Note: the PDK is modified. The flow below ran on ASAP7 with modified .lib files, in which the cells' delays, pin capacitances and power were randomly rescaled. The results are therefore not those of the original ASAP7. The other PDK files (.lef, .gds, wire RC) are unchanged.

==> config.mk <==
export PLATFORM = asap7
export DESIGN_NAME = imm_instr_encoder
export DESIGN_NICKNAME = d
export VERILOG_FILES = /design/src/rtl/imm_instr_encoder.sv
export SDC_FILE = /design/constraint.sdc
export NUM_CORES = 1
export LEC_CHECK = 0
export BUFFER_PORTS_ARGS = -buffer_cell BUFx4_ASAP7_75t_R
export CAP_MARGIN = 20
export CELL_PAD_IN_SITES_DETAIL_PLACEMENT = 0
export CELL_PAD_IN_SITES_GLOBAL_PLACEMENT = 1
export CORE_UTILIZATION = 49
export CORNER = TC
export CTS_CLUSTER_SIZE = 40
export DETAILED_ROUTE_END_ITERATION = 7
export PLACE_DENSITY = 0.95
export RECOVER_POWER = 25
export SLEW_MARGIN = 20
export SYNTH_ARGS = -nofsm -noshare
export SYNTH_HDL_FRONTEND = slang
export SYNTH_SLANG_ARGS = --single-unit
export TC_NLDM_LIB_FILES = /design/modified/asap7sc7p5t_AO_RVT_TT_nldm_211120.lib /design/modified/asap7sc7p5t_INVBUF_RVT_TT_nldm_220122.lib /design/modified/asap7sc7p5t_OA_RVT_TT_nldm_211120.lib /design/modified/asap7sc7p5t_SIMPLE_RVT_TT_nldm_211120.lib /design/modified/asap7sc7p5t_SEQ_RVT_TT_nldm_220123.lib
export TNS_END_PERCENT = 5
==> constraint.sdc <==
# times in ps, capacitances in fF
create_clock -name CLK -period 400 [get_ports CLK]
set_input_delay 20 -clock CLK [delete_from_list [all_inputs] [get_ports CLK]]
set_output_delay 20 -clock CLK [all_outputs]
set_load 10 [all_outputs]
==> src/rtl/imm_instr_encoder.sv <==
// imm_instr_encoder: two-stage RV32 instruction encoder with immediate range checking
// Ports: CLK/RESETN (async active-low) clock and reset; IN_VALID/IN_READY request handshake;
// FORMAT, OPCODE, RD, RS1, RS2, FUNCT3, FUNCT7, IMM instruction fields; OUT_VALID/OUT_READY
// result handshake; OUT_INSTR encoded word; OUT_ERR range/format error; ENC_COUNT/ERR_COUNT
// saturating counters of emitted words and emitted error words.
module imm_instr_encoder #(
    parameter int CNT_W = 16
) (
    input  logic             CLK,
    input  logic             RESETN,
    input  logic             IN_VALID,
    output logic             IN_READY,
    input  logic [2:0]       FORMAT,
    input  logic [6:0]       OPCODE,
    input  logic [4:0]       RD,
    input  logic [4:0]       RS1,
    input  logic [4:0]       RS2,
    input  logic [2:0]       FUNCT3,
    input  logic [6:0]       FUNCT7,
    input  logic [31:0]      IMM,
    output logic             OUT_VALID,
    input  logic             OUT_READY,
    output logic [31:0]      OUT_INSTR,
    output logic             OUT_ERR,
    output logic [CNT_W-1:0] ENC_COUNT,
    output logic [CNT_W-1:0] ERR_COUNT
);
    logic        s1_valid;
    logic [2:0]  s1_fmt;
    logic [6:0]  s1_op;
    logic [4:0]  s1_rd;
    logic [4:0]  s1_rs1;
    logic [4:0]  s1_rs2;
    logic [2:0]  s1_f3;
    logic [6:0]  s1_f7;
    logic [31:0] s1_imm;
    logic [31:0] enc_word;
    logic        enc_err;
    logic        accept;
    logic        s1_adv;
    logic        out_hs;
    logic        i_ok;
    logic        b_ok;
    logic        j_ok;
    assign IN_READY = RESETN && (!s1_valid || !OUT_VALID || OUT_READY);
    assign accept   = IN_VALID && IN_READY;
    assign out_hs   = OUT_VALID && OUT_READY;
    assign s1_adv   = s1_valid && (!OUT_VALID || OUT_READY);
    // An immediate fits when every bit above the field's sign bit copies that sign bit
    assign i_ok = (&s1_imm[31:11]) || !(|s1_imm[31:11]);
    assign b_ok = ((&s1_imm[31:12]) || !(|s1_imm[31:12])) && !s1_imm[0];
    assign j_ok = ((&s1_imm[31:20]) || !(|s1_imm[31:20])) && !s1_imm[0];
    always_comb begin
        enc_word = '0;
        enc_err  = 1'b1;
        case (s1_fmt)
            3'd0: begin
                enc_word = {s1_f7, s1_rs2, s1_rs1, s1_f3, s1_rd, s1_op};
                enc_err  = 1'b0;
            end
            3'd1: begin
                enc_word = {s1_imm[11:0], s1_rs1, s1_f3, s1_rd, s1_op};
                enc_err  = !i_ok;
            end
            3'd2: begin
                enc_word = {s1_imm[11:5], s1_rs2, s1_rs1, s1_f3, s1_imm[4:0], s1_op};
                enc_err  = !i_ok;
            end
            3'd3: begin
                enc_word = {s1_imm[12], s1_imm[10:5], s1_rs2, s1_rs1, s1_f3,
                            s1_imm[4:1], s1_imm[11], s1_op};
                enc_err  = !b_ok;
            end
            3'd4: begin
                enc_word = {s1_imm[31:12], s1_rd, s1_op};
                enc_err  = |s1_imm[11:0];
            end
            3'd5: begin
                enc_word = {s1_imm[20], s1_imm[10:1], s1_imm[11], s1_imm[19:12], s1_rd, s1_op};
                enc_err  = !j_ok;
            end
            default: ;
        endcase
    end
    always_ff @(posedge CLK or negedge RESETN) begin
        if (!RESETN) begin
            s1_valid  <= 1'b0;
            s1_fmt    <= '0;
            s1_op     <= '0;
            s1_rd     <= '0;
            s1_rs1    <= '0;
            s1_rs2    <= '0;
            s1_f3     <= '0;
            s1_f7     <= '0;
            s1_imm    <= '0;
            OUT_VALID <= 1'b0;
            OUT_INSTR <= '0;
            OUT_ERR   <= 1'b0;
            ENC_COUNT <= '0;
            ERR_COUNT <= '0;
        end else begin
            if (accept) begin
                s1_valid <= 1'b1;
                s1_fmt   <= FORMAT;
                s1_op    <= OPCODE;
                s1_rd    <= RD;
                s1_rs1   <= RS1;
                s1_rs2   <= RS2;
                s1_f3    <= FUNCT3;
                s1_f7    <= FUNCT7;
                s1_imm   <= IMM;
            end else if (s1_adv) begin
                s1_valid <= 1'b0;
            end
            if (s1_adv) begin
                OUT_VALID <= 1'b1;
                OUT_INSTR <= enc_word;
                OUT_ERR   <= enc_err;
            end else if (OUT_READY) begin
                OUT_VALID <= 1'b0;
            end
            if (out_hs && !(&ENC_COUNT))
                ENC_COUNT <= ENC_COUNT + CNT_W'(1);
            if (out_hs && OUT_ERR && !(&ERR_COUNT))
                ERR_COUNT <= ERR_COUNT + CNT_W'(1);
        end
    end
endmodule
==> asap7_excerpts/config.mk <==
# Some lines of asap7/config.mk
# A value set with ?= is a default, which the design's own settings replace.
export DONT_USE_CELLS          = *x1p*_ASAP7* *xp*_ASAP7*
export DONT_USE_CELLS          += SDF* ICG*
export PLACE_DENSITY ?= 0.60
export MIN_ROUTING_LAYER       ?= M2
export MIN_CLK_ROUTING_LAYER   ?= M4
export MAX_ROUTING_LAYER       ?= M7
==> asap7_excerpts/tech.lef <==
# Some lines of asap7/lef/asap7_tech_1x_201209.lef
LAYER M2
  TYPE ROUTING ;
  DIRECTION HORIZONTAL ;
  WIDTH 0.018 ;
  PITCH 0.045 0.036 ;
END M2
LAYER M3
  TYPE ROUTING ;
  DIRECTION VERTICAL ;
  PITCH 0.036 ;
  WIDTH 0.018 ;
END M3
LAYER M4
  TYPE ROUTING ;
  DIRECTION HORIZONTAL ;
  PITCH 0.048 ;
  WIDTH 0.024 ;
END M4
LAYER M5
  TYPE ROUTING ;
  DIRECTION VERTICAL ;
  PITCH 0.048 ;
  WIDTH 0.024 ;
END M5
LAYER M6
  TYPE ROUTING ;
  DIRECTION HORIZONTAL ;
  PITCH 0.064 ;
  WIDTH 0.032 ;
END M6
LAYER M7
  TYPE ROUTING ;
  DIRECTION VERTICAL ;
  PITCH 0.064 ;
  WIDTH 0.032 ;
  TYPE ROUTING ;
  DIRECTION VERTICAL ;
END M7
# Some lines of asap7/lef/asap7sc7p5t_28_R_1x_220121a.lef
SITE asap7sc7p5t
  CLASS CORE ;
  SIZE 0.054 BY 0.270 ;
END asap7sc7p5t
==> asap7_excerpts/setRC.tcl <==
# Some lines of asap7/setRC.tcl
# Resistance in kohm and capacitance in fF, per um of wire. Final timing uses extracted values instead.
set_layer_rc -layer M2 -resistance 4.62311E-02 -capacitance 1.84542E-01
set_layer_rc -layer M3 -resistance 3.63251E-02 -capacitance 1.53955E-01
set_layer_rc -layer M4 -resistance 2.03083E-02 -capacitance 1.89434E-01
set_layer_rc -layer M5 -resistance 1.93005E-02 -capacitance 1.71593E-01
set_layer_rc -layer M6 -resistance 1.18619E-02 -capacitance 1.76146E-01
set_layer_rc -layer M7 -resistance 1.25311E-02 -capacitance 1.47030E-01
set_wire_rc -signal -resistance 3.23151E-02 -capacitance 1.73323E-01
set_wire_rc -clock -resistance 5.13971E-02 -capacitance 1.44549E-01
==> asap7_excerpts/modified/cells.lib <==
/* modified .lib: these are not the original PDK's values */
/* An excerpt, not the whole library; the values are the modified ones that the flow read. It holds,
   for a selection of cell families, the type with the most instances after synthesis (run 1). It
   also covers part of the worst setup path after synthesis (run 1). Some of that path's arcs have
   their delay table, with only the index points near the path's slews and loads. Where several
   tables fit an arc's edges, the slowest sets its delay; tables that set no delay on this path are
   left out. Further tables are examples, with their first few index points only. All files have the
   units and conditions of the first. Everything else is left out. */
/* /design/modified/asap7sc7p5t_AO_RVT_TT_nldm_211120.lib (modified) */
library (asap7sc7p5t_AO_RVT_TT_nldm_211120) {
  delay_model : table_lookup;
  capacitive_load_unit (1,ff);
  leakage_power_unit : "1pW";
  time_unit : "1ps";
  voltage_unit : "1V";
  nom_voltage : 0.7;
  lu_table_template (delay_template_7x7_x1) {
    variable_1 : input_net_transition;
    variable_2 : total_output_net_capacitance;
  }
  power_lut_template (power_template_7x7_x1) {
    variable_1 : input_transition_time;
    variable_2 : total_output_net_capacitance;
  }
  cell (AO21x1_ASAP7_75t_R) {
    area : 0.08748;
    leakage_power () {
      value : 71.5865;
    }
    pin (Y) {
      direction : output;
      function : "(A1 * A2) + (B)";
      timing () {
        related_pin : "A1";
        timing_sense : positive_unate;
        timing_type : combinational;
        cell_rise (delay_template_7x7_x1) {
          index_1 ("5, 10, 20");
          index_2 ("0.72, 1.44");
          values ( \
            "18.6796, 22.346", \
            "19.9208, 23.5854", \
            "22.2008, 25.8692" \
          );
        }
      }
      internal_power () {
        related_pin : "B";
        when : "(!A1 * !A2)";
        rise_power (power_template_7x7_x1) {
          index_1 ("5, 10, 20");
          index_2 ("0.72, 1.44");
          values ( \
            "0.0717611, 0.0746395", \
            "0.0688075, 0.0715233", \
            "0.0659136, 0.0682024" \
          );
        }
      }
    }
    pin (A1) {
      direction : input;
      capacitance : 0.606067;
      rise_capacitance : 0.606067;
      fall_capacitance : 0.596752;
    }
    pin (A2) {
      direction : input;
      capacitance : 0.621322;
      rise_capacitance : 0.621322;
      fall_capacitance : 0.620875;
    }
    pin (B) {
      direction : input;
      capacitance : 0.622103;
      rise_capacitance : 0.615316;
      fall_capacitance : 0.622103;
    }
  }
}
/* /design/modified/asap7sc7p5t_INVBUF_RVT_TT_nldm_220122.lib (modified) */
library (asap7sc7p5t_INVBUF_RVT_TT_nldm_211120) {
  lu_table_template (delay_template_7x7_x1) {
    variable_1 : input_net_transition;
    variable_2 : total_output_net_capacitance;
  }
  cell (BUFx2_ASAP7_75t_R) {
    area : 0.0729;
    leakage_power () {
      value : 68.213;
    }
    pin (Y) {
      direction : output;
      function : "A";
      timing () {
        related_pin : "A";
        timing_sense : positive_unate;
        timing_type : combinational;
        cell_rise (delay_template_7x7_x1) {
          index_1 ("5, 10");
          index_2 ("1.44, 2.88");
          values ( \
            "11.1404, 13.3216", \
            "12.3098, 14.4451" \
          );
        }
      }
    }
    pin (A) {
      direction : input;
      capacitance : 0.646478;
      rise_capacitance : 0.646478;
      fall_capacitance : 0.646418;
    }
  }
  cell (INVx1_ASAP7_75t_R) {
    area : 0.04374;
    leakage_power () {
      value : 30.1837;
    }
    pin (Y) {
      direction : output;
      function : "!A";
      timing () {
        related_pin : "A";
        timing_sense : negative_unate;
        timing_type : combinational;
        cell_rise (delay_template_7x7_x1) {
          index_1 ("5, 10");
          index_2 ("0.72, 1.44, 2.88");
          values ( \
            "7.66694, 10.9238, 17.2888", \
            "9.65629, 12.8936, 19.2173" \
          );
        }
      }
    }
    pin (A) {
      direction : input;
      capacitance : 0.644725;
      rise_capacitance : 0.644725;
      fall_capacitance : 0.644433;
    }
  }
}
/* /design/modified/asap7sc7p5t_OA_RVT_TT_nldm_211120.lib (modified) */
library (asap7sc7p5t_OA_RVT_TT_nldm_211120) {
  lu_table_template (delay_template_7x7_x1) {
    variable_1 : input_net_transition;
    variable_2 : total_output_net_capacitance;
  }
  cell (OAI22x1_ASAP7_75t_R) {
    area : 0.1458;
    leakage_power () {
      value : 142.515;
    }
    pin (Y) {
      direction : output;
      function : "(!A1 * !A2) + (!B1 * !B2)";
      timing () {
        related_pin : "A1";
        timing_sense : negative_unate;
        timing_type : combinational;
        cell_rise (delay_template_7x7_x1) {
          index_1 ("5, 10");
          index_2 ("0.72, 1.44, 2.88");
          values ( \
            "8.0528, 10.3581, 14.8592", \
            "9.02429, 11.3364, 15.8743" \
          );
        }
      }
    }
    pin (A1) {
      direction : input;
      capacitance : 1.00605;
      rise_capacitance : 0.990967;
      fall_capacitance : 1.00605;
    }
    pin (A2) {
      direction : input;
      capacitance : 1.13571;
      rise_capacitance : 1.13571;
      fall_capacitance : 1.13391;
    }
    pin (B1) {
      direction : input;
      capacitance : 0.920023;
      rise_capacitance : 0.918445;
      fall_capacitance : 0.920023;
    }
    pin (B2) {
      direction : input;
      capacitance : 1.05448;
      rise_capacitance : 1.05448;
      fall_capacitance : 1.03992;
    }
  }
}
/* /design/modified/asap7sc7p5t_SIMPLE_RVT_TT_nldm_211120.lib (modified) */
library (asap7sc7p5t_SIMPLE_RVT_TT_nldm_211120) {
  lu_table_template (delay_template_7x7_x1) {
    variable_1 : input_net_transition;
    variable_2 : total_output_net_capacitance;
  }
  power_lut_template (power_template_7x7_x1) {
    variable_1 : input_transition_time;
    variable_2 : total_output_net_capacitance;
  }
  cell (AND2x2_ASAP7_75t_R) {
    area : 0.08748;
    leakage_power () {
      value : 71.8973;
    }
    pin (Y) {
      direction : output;
      function : "(A * B)";
      timing () {
        related_pin : "A";
        timing_sense : positive_unate;
        timing_type : combinational;
        cell_rise (delay_template_7x7_x1) {
          index_1 ("5, 10");
          index_2 ("1.44, 2.88, 5.76");
          values ( \
            "14.3238, 16.9651, 21.5541", \
            "15.2166, 17.85, 22.4566" \
          );
        }
      }
    }
    pin (A) {
      direction : input;
      capacitance : 0.541325;
      rise_capacitance : 0.541325;
      fall_capacitance : 0.526515;
    }
    pin (B) {
      direction : input;
      capacitance : 0.589481;
      rise_capacitance : 0.589148;
      fall_capacitance : 0.589481;
    }
  }
  cell (NAND2x1_ASAP7_75t_R) {
    area : 0.08748;
    leakage_power () {
      value : 62.0401;
    }
    pin (Y) {
      direction : output;
      function : "(!A) + (!B)";
      timing () {
        related_pin : "A";
        timing_sense : negative_unate;
        timing_type : combinational;
        cell_rise (delay_template_7x7_x1) {
          index_1 ("5, 10");
          index_2 ("0.72, 1.44, 2.88");
          values ( \
            "11.1035, 14.2752, 20.4614", \
            "12.939, 16.2148, 22.3803" \
          );
        }
      }
    }
    pin (A) {
      direction : input;
      capacitance : 0.901067;
      rise_capacitance : 0.901067;
      fall_capacitance : 0.868114;
    }
    pin (B) {
      direction : input;
      capacitance : 0.901201;
      rise_capacitance : 0.899847;
      fall_capacitance : 0.901201;
    }
  }
  cell (NOR2x1_ASAP7_75t_R) {
    area : 0.08748;
    leakage_power () {
      value : 68.9328;
    }
    pin (Y) {
      direction : output;
      function : "(!A * !B)";
      timing () {
        related_pin : "A";
        timing_sense : negative_unate;
        timing_type : combinational;
        cell_rise (delay_template_7x7_x1) {
          index_1 ("5, 10");
          index_2 ("0.72, 1.44");
          values ( \
            "8.16661, 10.6354", \
            "9.48967, 11.9779" \
          );
        }
      }
      internal_power () {
        related_pin : "B";
        rise_power (power_template_7x7_x1) {
          index_1 ("5, 10");
          index_2 ("0.72, 1.44");
          values ( \
            "0.16878, 0.172088", \
            "0.163429, 0.168519" \
          );
        }
      }
    }
    pin (A) {
      direction : input;
      capacitance : 1.35184;
      rise_capacitance : 1.30105;
      fall_capacitance : 1.35184;
    }
    pin (B) {
      direction : input;
      capacitance : 1.37319;
      rise_capacitance : 1.37319;
      fall_capacitance : 1.36986;
    }
  }
  cell (OR3x1_ASAP7_75t_R) {
    area : 0.08748;
    leakage_power () {
      value : 86.9321;
    }
    pin (Y) {
      direction : output;
      function : "(A) + (B) + (C)";
      timing () {
        related_pin : "C";
        timing_sense : positive_unate;
        timing_type : combinational;
        cell_fall (delay_template_7x7_x1) {
          index_1 ("20, 40, 80");
          index_2 ("0.72, 1.44, 2.88, 5.76");
          values ( \
            "25.8649, 28.8461, 33.7643, 42.31", \
            "28.9258, 31.9364, 36.8887, 45.4103", \
            "33.3087, 36.4472, 41.5715, 50.2411" \
          );
        }
      }
    }
    pin (A) {
      direction : input;
      capacitance : 0.615169;
      rise_capacitance : 0.615169;
      fall_capacitance : 0.612988;
    }
    pin (B) {
      direction : input;
      capacitance : 0.575184;
      rise_capacitance : 0.563413;
      fall_capacitance : 0.575184;
    }
    pin (C) {
      direction : input;
      capacitance : 0.575482;
      rise_capacitance : 0.562612;
      fall_capacitance : 0.575482;
    }
  }
  cell (OR5x1_ASAP7_75t_R) {
    area : 0.11664;
    pin (Y) {
      direction : output;
      function : "(A) + (B) + (C) + (D) + (E)";
      timing () {
        related_pin : "C";
        timing_sense : positive_unate;
        timing_type : combinational;
        cell_fall (delay_template_7x7_x1) {
          index_1 ("20, 40");
          index_2 ("2.88, 5.76");
          values ( \
            "48.1207, 57.9628", \
            "51.326, 61.1737" \
          );
        }
      }
    }
    pin (A) {
      direction : input;
      capacitance : 0.537327;
      rise_capacitance : 0.537327;
      fall_capacitance : 0.535909;
    }
    pin (B) {
      direction : input;
      capacitance : 0.488454;
      rise_capacitance : 0.476482;
      fall_capacitance : 0.488454;
    }
    pin (C) {
      direction : input;
      capacitance : 0.486726;
      rise_capacitance : 0.474412;
      fall_capacitance : 0.486726;
    }
    pin (D) {
      direction : input;
      capacitance : 0.487381;
      rise_capacitance : 0.475323;
      fall_capacitance : 0.487381;
    }
    pin (E) {
      direction : input;
      capacitance : 0.526182;
      rise_capacitance : 0.513249;
      fall_capacitance : 0.526182;
    }
  }
  cell (TIEHIx1_ASAP7_75t_R) {
    area : 0.04374;
    leakage_power () {
      value : 0.5261;
    }
    pin (H) {
      direction : output;
      function : "1";
    }
  }
  cell (XNOR2x1_ASAP7_75t_R) {
    area : 0.17496;
    pin (Y) {
      direction : output;
      function : "(A * B) + (!A * !B)";
      timing () {
        related_pin : "B";
        timing_sense : negative_unate;
        timing_type : combinational;
        when : "!A";
        cell_rise (delay_template_7x7_x1) {
          index_1 ("20, 40, 80");
          index_2 ("0.72, 1.44");
          values ( \
            "10.2004, 12.4821", \
            "12.8083, 15.5182", \
            "16.5318, 19.9256" \
          );
        }
      }
    }
    pin (A) {
      direction : input;
      capacitance : 2.09699;
      rise_capacitance : 2.05118;
      fall_capacitance : 2.09699;
    }
    pin (B) {
      direction : input;
      capacitance : 2.09256;
      rise_capacitance : 2.07751;
      fall_capacitance : 2.09256;
    }
  }
  cell (XNOR2x2_ASAP7_75t_R) {
    area : 0.16038;
    leakage_power () {
      value : 141.922;
    }
    pin (Y) {
      direction : output;
      function : "(A * B) + (!A * !B)";
    }
    pin (A) {
      direction : input;
      capacitance : 1.34226;
      rise_capacitance : 1.33638;
      fall_capacitance : 1.34226;
    }
    pin (B) {
      direction : input;
      capacitance : 1.29768;
      rise_capacitance : 1.29768;
      fall_capacitance : 1.15336;
    }
  }
}
/* /design/modified/asap7sc7p5t_SEQ_RVT_TT_nldm_220123.lib (modified) */
library (asap7sc7p5t_SEQ_RVT_TT_nldm_220123) {
  lu_table_template (delay_template_7x7) {
    variable_1 : input_net_transition;
    variable_2 : total_output_net_capacitance;
  }
  power_lut_template (passive_power_template_7x1) {
    variable_1 : input_transition_time;
  }
  cell (DFFASRHQNx1_ASAP7_75t_R) {
    area : 0.37908;
    leakage_power () {
      value : 193.332;
    }
    pin (QN) {
      direction : output;
      function : "IQN";
      timing () {
        related_pin : "CLK";
        timing_sense : non_unate;
        timing_type : rising_edge;
        cell_fall (delay_template_7x7) {
          index_1 ("5, 10");
          index_2 ("2.88, 5.76");
          values ( \
            "64.5275, 77.4195", \
            "66.1876, 79.0795" \
          );
        }
      }
    }
    pin (CLK) {
      direction : input;
      capacitance : 0.439754;
      rise_capacitance : 0.439754;
      fall_capacitance : 0.438041;
      internal_power () {
        when : "(!D * !RESETN * !SETN * !QN)";
        rise_power (passive_power_template_7x1) {
          index_1 ("5, 10");
          values ( \
            "0.18157, 0.179593" \
          );
        }
      }
    }
    pin (D) {
      direction : input;
      capacitance : 0.533595;
      rise_capacitance : 0.533595;
      fall_capacitance : 0.530817;
    }
    pin (RESETN) {
      direction : input;
      capacitance : 0.7028;
      rise_capacitance : 0.7028;
      fall_capacitance : 0.700458;
    }
    pin (SETN) {
      direction : input;
      capacitance : 1.02548;
      rise_capacitance : 1.02338;
      fall_capacitance : 1.02548;
    }
    ff (IQN,IQNN) {
      clear : "!SETN";
      clocked_on : "CLK";
      next_state : "!D";
      preset : "!RESETN";
    }
  }
}
The following results are with the modified .lib, not the original.
The excerpt's cells in the synthesized netlist (run 1)
{"cell_type": "DFFASRHQNx1", "n": 134, "total_area_um2": 50.797}
{"cell_type": "AO21x1", "n": 81, "total_area_um2": 7.086}
{"cell_type": "INVx1", "n": 80, "total_area_um2": 3.499}
{"cell_type": "NOR2x1", "n": 74, "total_area_um2": 6.474}
{"cell_type": "OR3x1", "n": 31, "total_area_um2": 2.712}
{"cell_type": "BUFx2", "n": 31, "total_area_um2": 2.260}
{"cell_type": "XNOR2x2", "n": 21, "total_area_um2": 3.368}
{"cell_type": "AND2x2", "n": 17, "total_area_um2": 1.487}
{"cell_type": "NAND2x1", "n": 16, "total_area_um2": 1.400}
{"cell_type": "OAI22x1", "n": 15, "total_area_um2": 2.187}
{"cell_type": "OR5x1", "n": 5, "total_area_um2": 0.583}
{"cell_type": "XNOR2x1", "n": 1, "total_area_um2": 0.175}
{"cell_type": "TIEHIx1", "n": 1, "total_area_um2": 0.044}
{"cell_type": "other types (16)", "n": 97, "total_area_um2": 11.110}
{"cell_type": "all cells", "n": 604, "total_area_um2": 93.181}

Slew, load and delay along the worst setup path after synthesis (run 1)
Ideal clock, no wire load.
{"block": "synth_path_start", "path_kind": "register to register", "launch_clock_arrival_ps": 0.0}
{"cell_type": "DFFASRHQNx1", "arc": "CLK to QN", "edges": "rise to fall", "in_slew_ps": 0.0, "load_fF": 4.17, "arc_delay_ps": 68.6, "out_arrival_ps": 68.6}
{"cell_type": "OR3x1", "arc": "C to Y", "edges": "fall to fall", "in_slew_ps": 44.5, "load_fF": 3.32, "arc_delay_ps": 38.7, "out_arrival_ps": 107.4}
{"cell_type": "OR5x1", "arc": "C to Y", "edges": "fall to fall", "in_slew_ps": 24.3, "load_fF": 4.24, "arc_delay_ps": 53.5, "out_arrival_ps": 160.8}
{"cell_type": "OR3x1", "arc": "C to Y", "edges": "fall to fall", "in_slew_ps": 33.5, "load_fF": 2.95, "arc_delay_ps": 36.1, "out_arrival_ps": 196.9}
{"cell_type": "OR3x1", "arc": "C to Y", "edges": "fall to fall", "in_slew_ps": 22.4, "load_fF": 2.62, "arc_delay_ps": 33.3, "out_arrival_ps": 230.1}
{"cell_type": "XNOR2x1", "arc": "B to Y", "edges": "fall to rise", "in_slew_ps": 20.6, "load_fF": 0.53, "arc_delay_ps": 9.7, "out_arrival_ps": 239.8}
{"block": "synth_path_end", "arrival_ps": 239.8, "t_required_ps": 372.8, "setup_slack_ps": 133.0}

The following results are with the modified .lib, not the original.
==> results list, run 1 <==
- Placed wire-length estimate after detailed placement: 1450 um
* Final core utilization: 69.8%
- Largest net degree at the start of global routing: 73
- The worst setup path is captured at a flop.
- For the final database, setup skew stands at 7.32 ps.
* RSZ-0062 raised after global routing: no
- For the worst setup path, the data required time is 432 ps.
- In the synthesized netlist the dominant register cell turns out to be DFFASRHQNx1.
- Summed over all cells, the static leakage comes to 54.7 nW.
- The post-route netlist has 38.9% of its cells at a drive strength greater than 1.
- In this run, CTS created clock tree buffers numbering 17.
* Global-route wire length before repair: 3320 um
- Via-per-instance ratio: 6.44
- IO Count: 138
* Nets: 1077
- The floorplan step defined a core boundary enclosing 185 sq um.
* Source-to-sink clock delay at the later pin of the worst-skew pair: 59 ps
- Global-route usage over all layers: 10.2%
- Once layout is done, the placed cells without fillers occupy 129 sq um.
- After synthesis, the share of flip-flops with an asynchronous set or reset is 100%.
* Synthesis-to-finish area growth: 38.7%
* Row count: 50
* Post-synthesis average cell area: 0.154 sq um
- Total Routed Length: 2030 um
- Number of resized instances in the post-cts repair step: 0
* # diodes: 0
* Starting utilization of the core area: 50.3%
- #FFs+latches synth: 134
- Together, buffers and inverters on the worst path number 1.
- Of the total synthesized cell area, the portion taken by AND, OR, NAND and NOR gates is 17.9%.
* Count of cell types in the netlist: 29
- Final weighted congestion in routability-driven placement: 0.583
* CTS HTree Levels: 4
- Max-cap violations in this run came to 0.
- Buffers placed on the I/O ports in this run total 137.
* Post-route ant nets: 0
- After detailed routing, the average wire length per cell comes to 1.81 um.
* Delay of the slowest cell on the worst path: 96 ps
- After clock tree synthesis, the clock-pin slew on the worst setup and hold paths is 9 ps.
* Clock root buffer: BUFx4
- Slowest library cell on the worst path: DFFASRHQNx1
- For the pin with the worst max-slew slack, the measured transition is 211 ps.
- Data on the critical path arrives at its endpoint at 322 ps.
- The worst-case IR drop observed on VDD is 4.16 mV.
- The count of pins over their slew limit is 0.
- Family with the most delay on the worst path: compound AO/OA/AOI/OAI gates
* Dominant combinational cell family by area after synthesis: simple AND/OR/NAND/NOR gates
- For this block, the initial DRC count from the detailed router was 238.
- For this run, the number of Yosys warnings is 1.
- The path class of the tightest hold or removal check is primary input to async pin.
- CP Launch Type: flop
- Cells after Synth: 604
* Worst setup path category: flop to flop
* Cell area after synthesis: 93.2 sq um
- Final Total Pwr: 1.33 mW
- Total via count after detailed routing: 7200
- Worst slew margin relative to its limit: 33.9%
* Power per cell area: 10300 mW/mm^2
* Count of hold-fix buffers inserted at cts: 134
- Summing the areas of all xor and xnor instances in the mapped netlist gives 4.15% of the synthesized area.
- In this run the cell area measured after placement is 114 sq um.
- In the finished design, the share of the clock period the worst path needs comes to 72.5%.
- Share of the yosys chip area belonging to registers: 54.5%
- Worst Hold Slack: 0.504 ps
- Count of unresolved DRC violations after routing: 0
- The die covers 249 sq um.
* Commonest cells after routing, fill and taps aside: BUFx4, BUFx2, DFFASRHQNx1, TIEHIx1, AO21x1
* Cell count of the worst reg-to-reg path: 5
- In this run the deepest clock path goes through 2 buffers.
- Before antenna repair, the detailed router went through 4 iterations.
* CTS tree: built
- Total negative slack: 0 ps
- Die W: 15.8 um
* Compound-Gate Fraction of Synth Area: 17.1%
* Via count of the first global-routing pass: 7027
- Along the worst path, the maximum fanout reaches 11.
- Summed over all layers, the global routing overflow is 0.
* Maximum clock frequency: 3450 MHz
- Walking the worst path, the cells encountered are INVx1, AO21x1, OA22x2, OA211x2, AOI21x1.
* Number of buffers added for setup after CTS: 0
* Clock net sink count: 134
- Number of logic stages on the critical path including buffering: 5
- Run status: complete, no violations
* Final Hold Vio Count: 0
- Number of setup violations in the final report: 0
- Die boundary height: 15.8 um
- Arithmetic-cell share of the synthesized area counting full adders, half adders and majority gates: 0%
* Shortest clock period the worst path allows after layout: 290 ps
-- worst register-to-register path: cells and delay by family (launching register included) --
family                 cells  stage delay (ps)
AO/OA/AOI/OAI              4              114
buffers and inverters      1               53
flip-flops                 1               96
-- cells in the mapped netlist (8+ instances only) --
| master | n | area share [%] |
|---|---|---|
| AOI21x1 | 10 | 1.3 |
| BUFx2 | 31 | 2.4 |
| NOR2x1 | 74 | 6.9 |
| DFFASRHQNx1 | 134 | 55 |
| OAI22x1 | 15 | 2.3 |
| AO21x1 | 81 | 7.6 |
| OA211x2 | 12 | 1.5 |
| INVx1 | 80 | 3.8 |
| NAND2x1 | 16 | 1.5 |
| OA21x2 | 13 | 1.4 |
| XNOR2x2 | 21 | 3.6 |
| OR4x1 | 17 | 1.9 |
| AND2x2 | 17 | 1.6 |
| AND4x1 | 8 | 0.88 |
| OR3x1 | 31 | 2.9 |
-- area by class of cell --
| type | count | area [sq um] |
|---|---|---|
| Clock inverter | 11 | 0.831 |
| Multi-Input combinational cell | 357 | 36.5 |
| Tie cell | 134 | 5.86 |
| Timing Repair Buffer | 282 | 24.9 |
| Fill cell | 895 | 56.0 |
| Tap cell | 100 | 2.92 |
| Clock buffer | 20 | 3.92 |
| Inverter | 80 | 3.50 |
| Sequential cell | 134 | 50.8 |
-- metal layers --
layer,GRT usage (%),vias to the layer above,wire (um)
M7,0,-,0
M3,21.0,571,1030
M4,3.10,82,240
M1,-,2689,-
M6,0,0,0
M2,23.1,3858,687
M5,2.99,0,70
-- registers in the layout, indices dropped and copies added, names as in the netlist, 3 cells and up --
register	count
s1_op	7
s1_rd	5
s1_imm	32
s1_fmt	3
OUT_INSTR	32
s1_rs1	5
s1_rs2	5
s1_f3	3
ENC_COUNT	16
ERR_COUNT	16
s1_f7	7
-- power by group --
| group | total, mW | internal, mW | switching (mW) |
|---|---|---|---|
| sequential | 0.400 | 0.310 | 0.0902 |
| clock | 0.340 | 0.179 | 0.161 |
| combinational | 0.594 | 0.208 | 0.385 |
| total | 1.33 | 0.698 | 0.637 |
-- cells by family (layout without fill, tap and decap cells) --
kind of cell / count (synthesis) / count (layout)
AND/OR/NAND/NOR: 183 / 183
AO/OA/AOI/OAI: 150 / 150
flip-flops: 134 / 134
buffers and inverters: 112 / 393
XOR/XNOR: 24 / 24
other: 1 / 134
-- metrics by stage --
step | cells | setup WS (ps)
2_1_floorplan | 737 | 133
5_1_grt | 1118 | 105
4_1_cts | 1115 | 115
6_report | 1118 | 110
3_3_place_gp | 950 | 123
3_5_place_dp | 950 | 116
-- path summary, 6_finish.rpt --
path	startpoint	end	slack, ps
min in group CLK	RS1[2]	s1_rs1[2]	5
worst min register to register	OUT_INSTR[12]	OUT_INSTR[12]	53
worst max register to register	s1_fmt[0]	OUT_INSTR[23]	110
worst max-delay path	s1_fmt[0]	OUT_INSTR[23]	110
worst min-delay path	RESETN	ENC_COUNT[4]	0.5
max in group asynchronous	RESETN	OUT_INSTR[6]	325
No activity file was read; power rests on OpenSTA's default activity.
==> run 2, diff against run 1 <==
- CORE_UTILIZATION: 49 -> 45
- PLACE_DENSITY: 0.95 -> 0.93
- clock period: 400 -> 291 ps (I/O delays scaled with it)
The following results are with the modified .lib, not the original.
==> run 2 against run 1 <==
Global-route usage is 0.71 points lower. Die area up 7.7%. Non-clock buffer count up 16. Clock power grew 53%. Cell count grew 1.9%. Clock-buffer cell count up 2. Critical endpoint is now ERR_COUNT[15]. Largest power group unchanged. Highest routed layer unchanged.
==> results list, run 2 (same netlist as run 1, synthesis figures left out) <==
* Placed wire-length estimate after detailed placement: 1400 um
- Slowest library cell on the worst path: DFFASRHQNx1
- Final weighted congestion in routability-driven placement: 0.566
- In this run the remaining antenna-violating nets after routing total 0.
* Reg-to-Reg End: ERR_COUNT[15]
- Post-Route Skew: 4.21 ps
- Count of unresolved DRC violations after routing: 0
- Total negative slack: 0 ps
- Number of pins exceeding their max-slew limit in the final report: 0
- Worst min-delay path class: primary input to flop
- # diodes: 0
* Placed cells: 969
- Clock net sink count: 134
- After clock tree synthesis, the clock-pin slew on the worst setup and hold paths is 10 ps.
- Worst Tran Pin Value: 191 ps
- The floorplan has 52 rows.
- The die is 16.4 um wide.
- VDD sags by at most 6.29 mV.
- Shortest clock period the worst path allows after layout: 259 ps
* Layout Cells excl Fill: 1139
- Measured in cells, the most critical reg-to-reg path has a length of 5.
- The run finished with clean final reports.
* Internal power of the cells: 1.02 mW
- In the global route stage, overall resource usage came out at 9.51%.
- After detailed routing, the average wire length per cell comes to 1.78 um.
- Power per cell area: 14500 mW/mm^2
* Number of design-rule violations left by the first detailed-router iteration: 234
* Final cycle utilization of the critical path: 88.9%
- Total Routed Length: 2030 um
- The H-tree generated during clock tree synthesis spans 4 levels.
* Max-Cap Viols: 0
* Start of the worst register-to-register path: ERR_COUNT[3]
- The share of total power dissipated in sequential elements is 28.3%.
- The routed layout has 7117 vias.
- CTS placed an instance of BUFx4 at the clock tree root.
* Switching power as a share of total power: 46.3%
* Static leakage: 56.2 nW
- Comb power frac: 44.4%
* Crit-path most repeated cell: OR3x1
- Via count of the first global-routing pass: 6875
- 138 I/O pins were placed.
* Delay of the slowest cell on the worst path: 65 ps
* CP Launch Type: flop
* RSZ-0062 raised after global routing: no
* Registers with the most flip-flops: OUT_INSTR: 32 flops, s1_imm: 32 flops
- In this run the tool buffered the top-level ports with 137 buffer cells.
- Hold depth: 4
* Worst R2R Setup Slack: 32 ps
* Number of buffers created by CTS: 17
- Worst slew margin relative to its limit: 40.3%
- Final Hold Vio Count: 0
* Hold path startpoint: RS1[2]
- After global routing the overflow that remains totals 0.
- The worst setup path is of the flop to flop kind.
- At the worst endpoint, the required time is 323 ps.
* Die footprint: 269 sq um
- Largest net degree at the start of global routing: 136
* Power spent charging and discharging nets: 0.881 mW
- Data on the critical path arrives at its endpoint at 291 ps.
* Source-to-sink clock delay at the later pin of the worst-skew pair: 56 ps
* Family with the most delay on the worst path: simple AND/OR/NAND/NOR gates
- Setup violations remaining at the end of the flow were counted as 0.
* Maximum clock insertion buffer count: 2
* End of the worst hold path: s1_rs1[2]
- Worst Path Max Fanout: 4
* Nets: 1093
* Number of iterations in the first detailed-routing pass: 4
* Share of total power in the clock network: 27.3%
- The number of buffers and inverters on the critical path is 0.
* Via-per-instance ratio: 6.25
* CTS tree: built
- The first global-routing pass estimated 3310 um of wire.
- Relative to the synthesized area, the layout overhead comes to 41.0%.
- Static timing analysis puts the maximum clock frequency at 3870 MHz.
- The initial utilization of the core area, before any placement, comes to 46.4%.
- The worst setup path is captured at a flop.
- Once the clock tree was built, the setup fixing pass inserted 0 buffers.
- Traced cell by cell, the critical path runs through OR3x1, OR5x1, OR3x1, OR3x1, NAND2x1.
- Share of layout cells above drive strength 1: 39.9%
* Total core area: 201 sq um
- Commonest cells after routing, fill and taps aside: BUFx4, BUFx2, DFFASRHQNx1, TIEHIx1, AO21x1
* Die boundary height: 16.4 um
-- run 2: cell count changes in the layout (fill, tap and decap cells not counted), sizes merged --
cell,change
BUF,+18
INV,-1
-- run 2: layout make-up --
type	instances	area (sq um)
clock inverter	10	0.612
timing repair buffer	298	26.3
multi-input combinational	357	36.5
tie	134	5.86
inverter	80	3.50
fill	978	69.5
clock buffer	22	4.77
sequential	134	50.8
tap	104	3.03
-- run 2: repair_timing --
item	CTS	global route
endpoints found under the setup margin	0	0
resized for setup	0	0
endpoints found under the hold margin	202	1
hold buffers	137	1
-- run 2: worst reg2reg max path, delay by kind of cell (launching register included) --
kind	cells	stage delay [ps]
DFF	1	65
and+or+nand+nor	5	171
-- run 2: per-layer routing --
layer / wire (um) / part of all wire (%) / vias to the layer above / GRT usage [%]
M1: - / - / 2722 / -
M2: 749 / 37 / 3840 / 22.5
M3: 1000 / 49 / 484 / 18.8
M4: 215 / 11 / 71 / 2.88
M5: 64 / 3.2 / 0 / 2.56
M6: 0 / 0 / 0 / 0
M7: 0 / 0 / - / 0
-- run 2: worst max-delay path by stage --
stage	from	to	slack, ps	cells past startpoint
floorplan	ERR_COUNT[0]	ERR_COUNT[13]	24	5
global placement	ERR_COUNT[3]	ERR_COUNT[15]	35	5
detailed placement	ERR_COUNT[3]	ERR_COUNT[15]	33	5
CTS	ERR_COUNT[3]	ERR_COUNT[15]	35	5
global route	ERR_COUNT[3]	ERR_COUNT[1]	25	5
finish	ERR_COUNT[3]	ERR_COUNT[15]	32	5
-- run 2: per-stage QoR --
step                      instance area (sq um)  total power, mW  util (%)  hold WS, ps  setup WS (ps)
after CTS                                   131             1.91      65.4         1.24           34.8
after floorplan                            99.0             1.13         -        -5.77           24.0
after detailed placement                    116             1.36      57.7         41.0           32.8
after global routing                        131             1.96      65.4        0.732           25.2
after global placement                      116             1.35      57.7         40.7           34.7
final                                       131             1.90      65.4         3.16           32.3
-- run 2: power by group through the flow --
stage / clock network, mW / registers [mW] / logic [mW]
floorplan: 0 / 0.532 / 0.602
global placement: 0 / 0.537 / 0.812
detailed placement: 0 / 0.540 / 0.817
CTS: 0.523 / 0.536 / 0.846
global route: 0.542 / 0.545 / 0.877
finish: 0.519 / 0.537 / 0.844
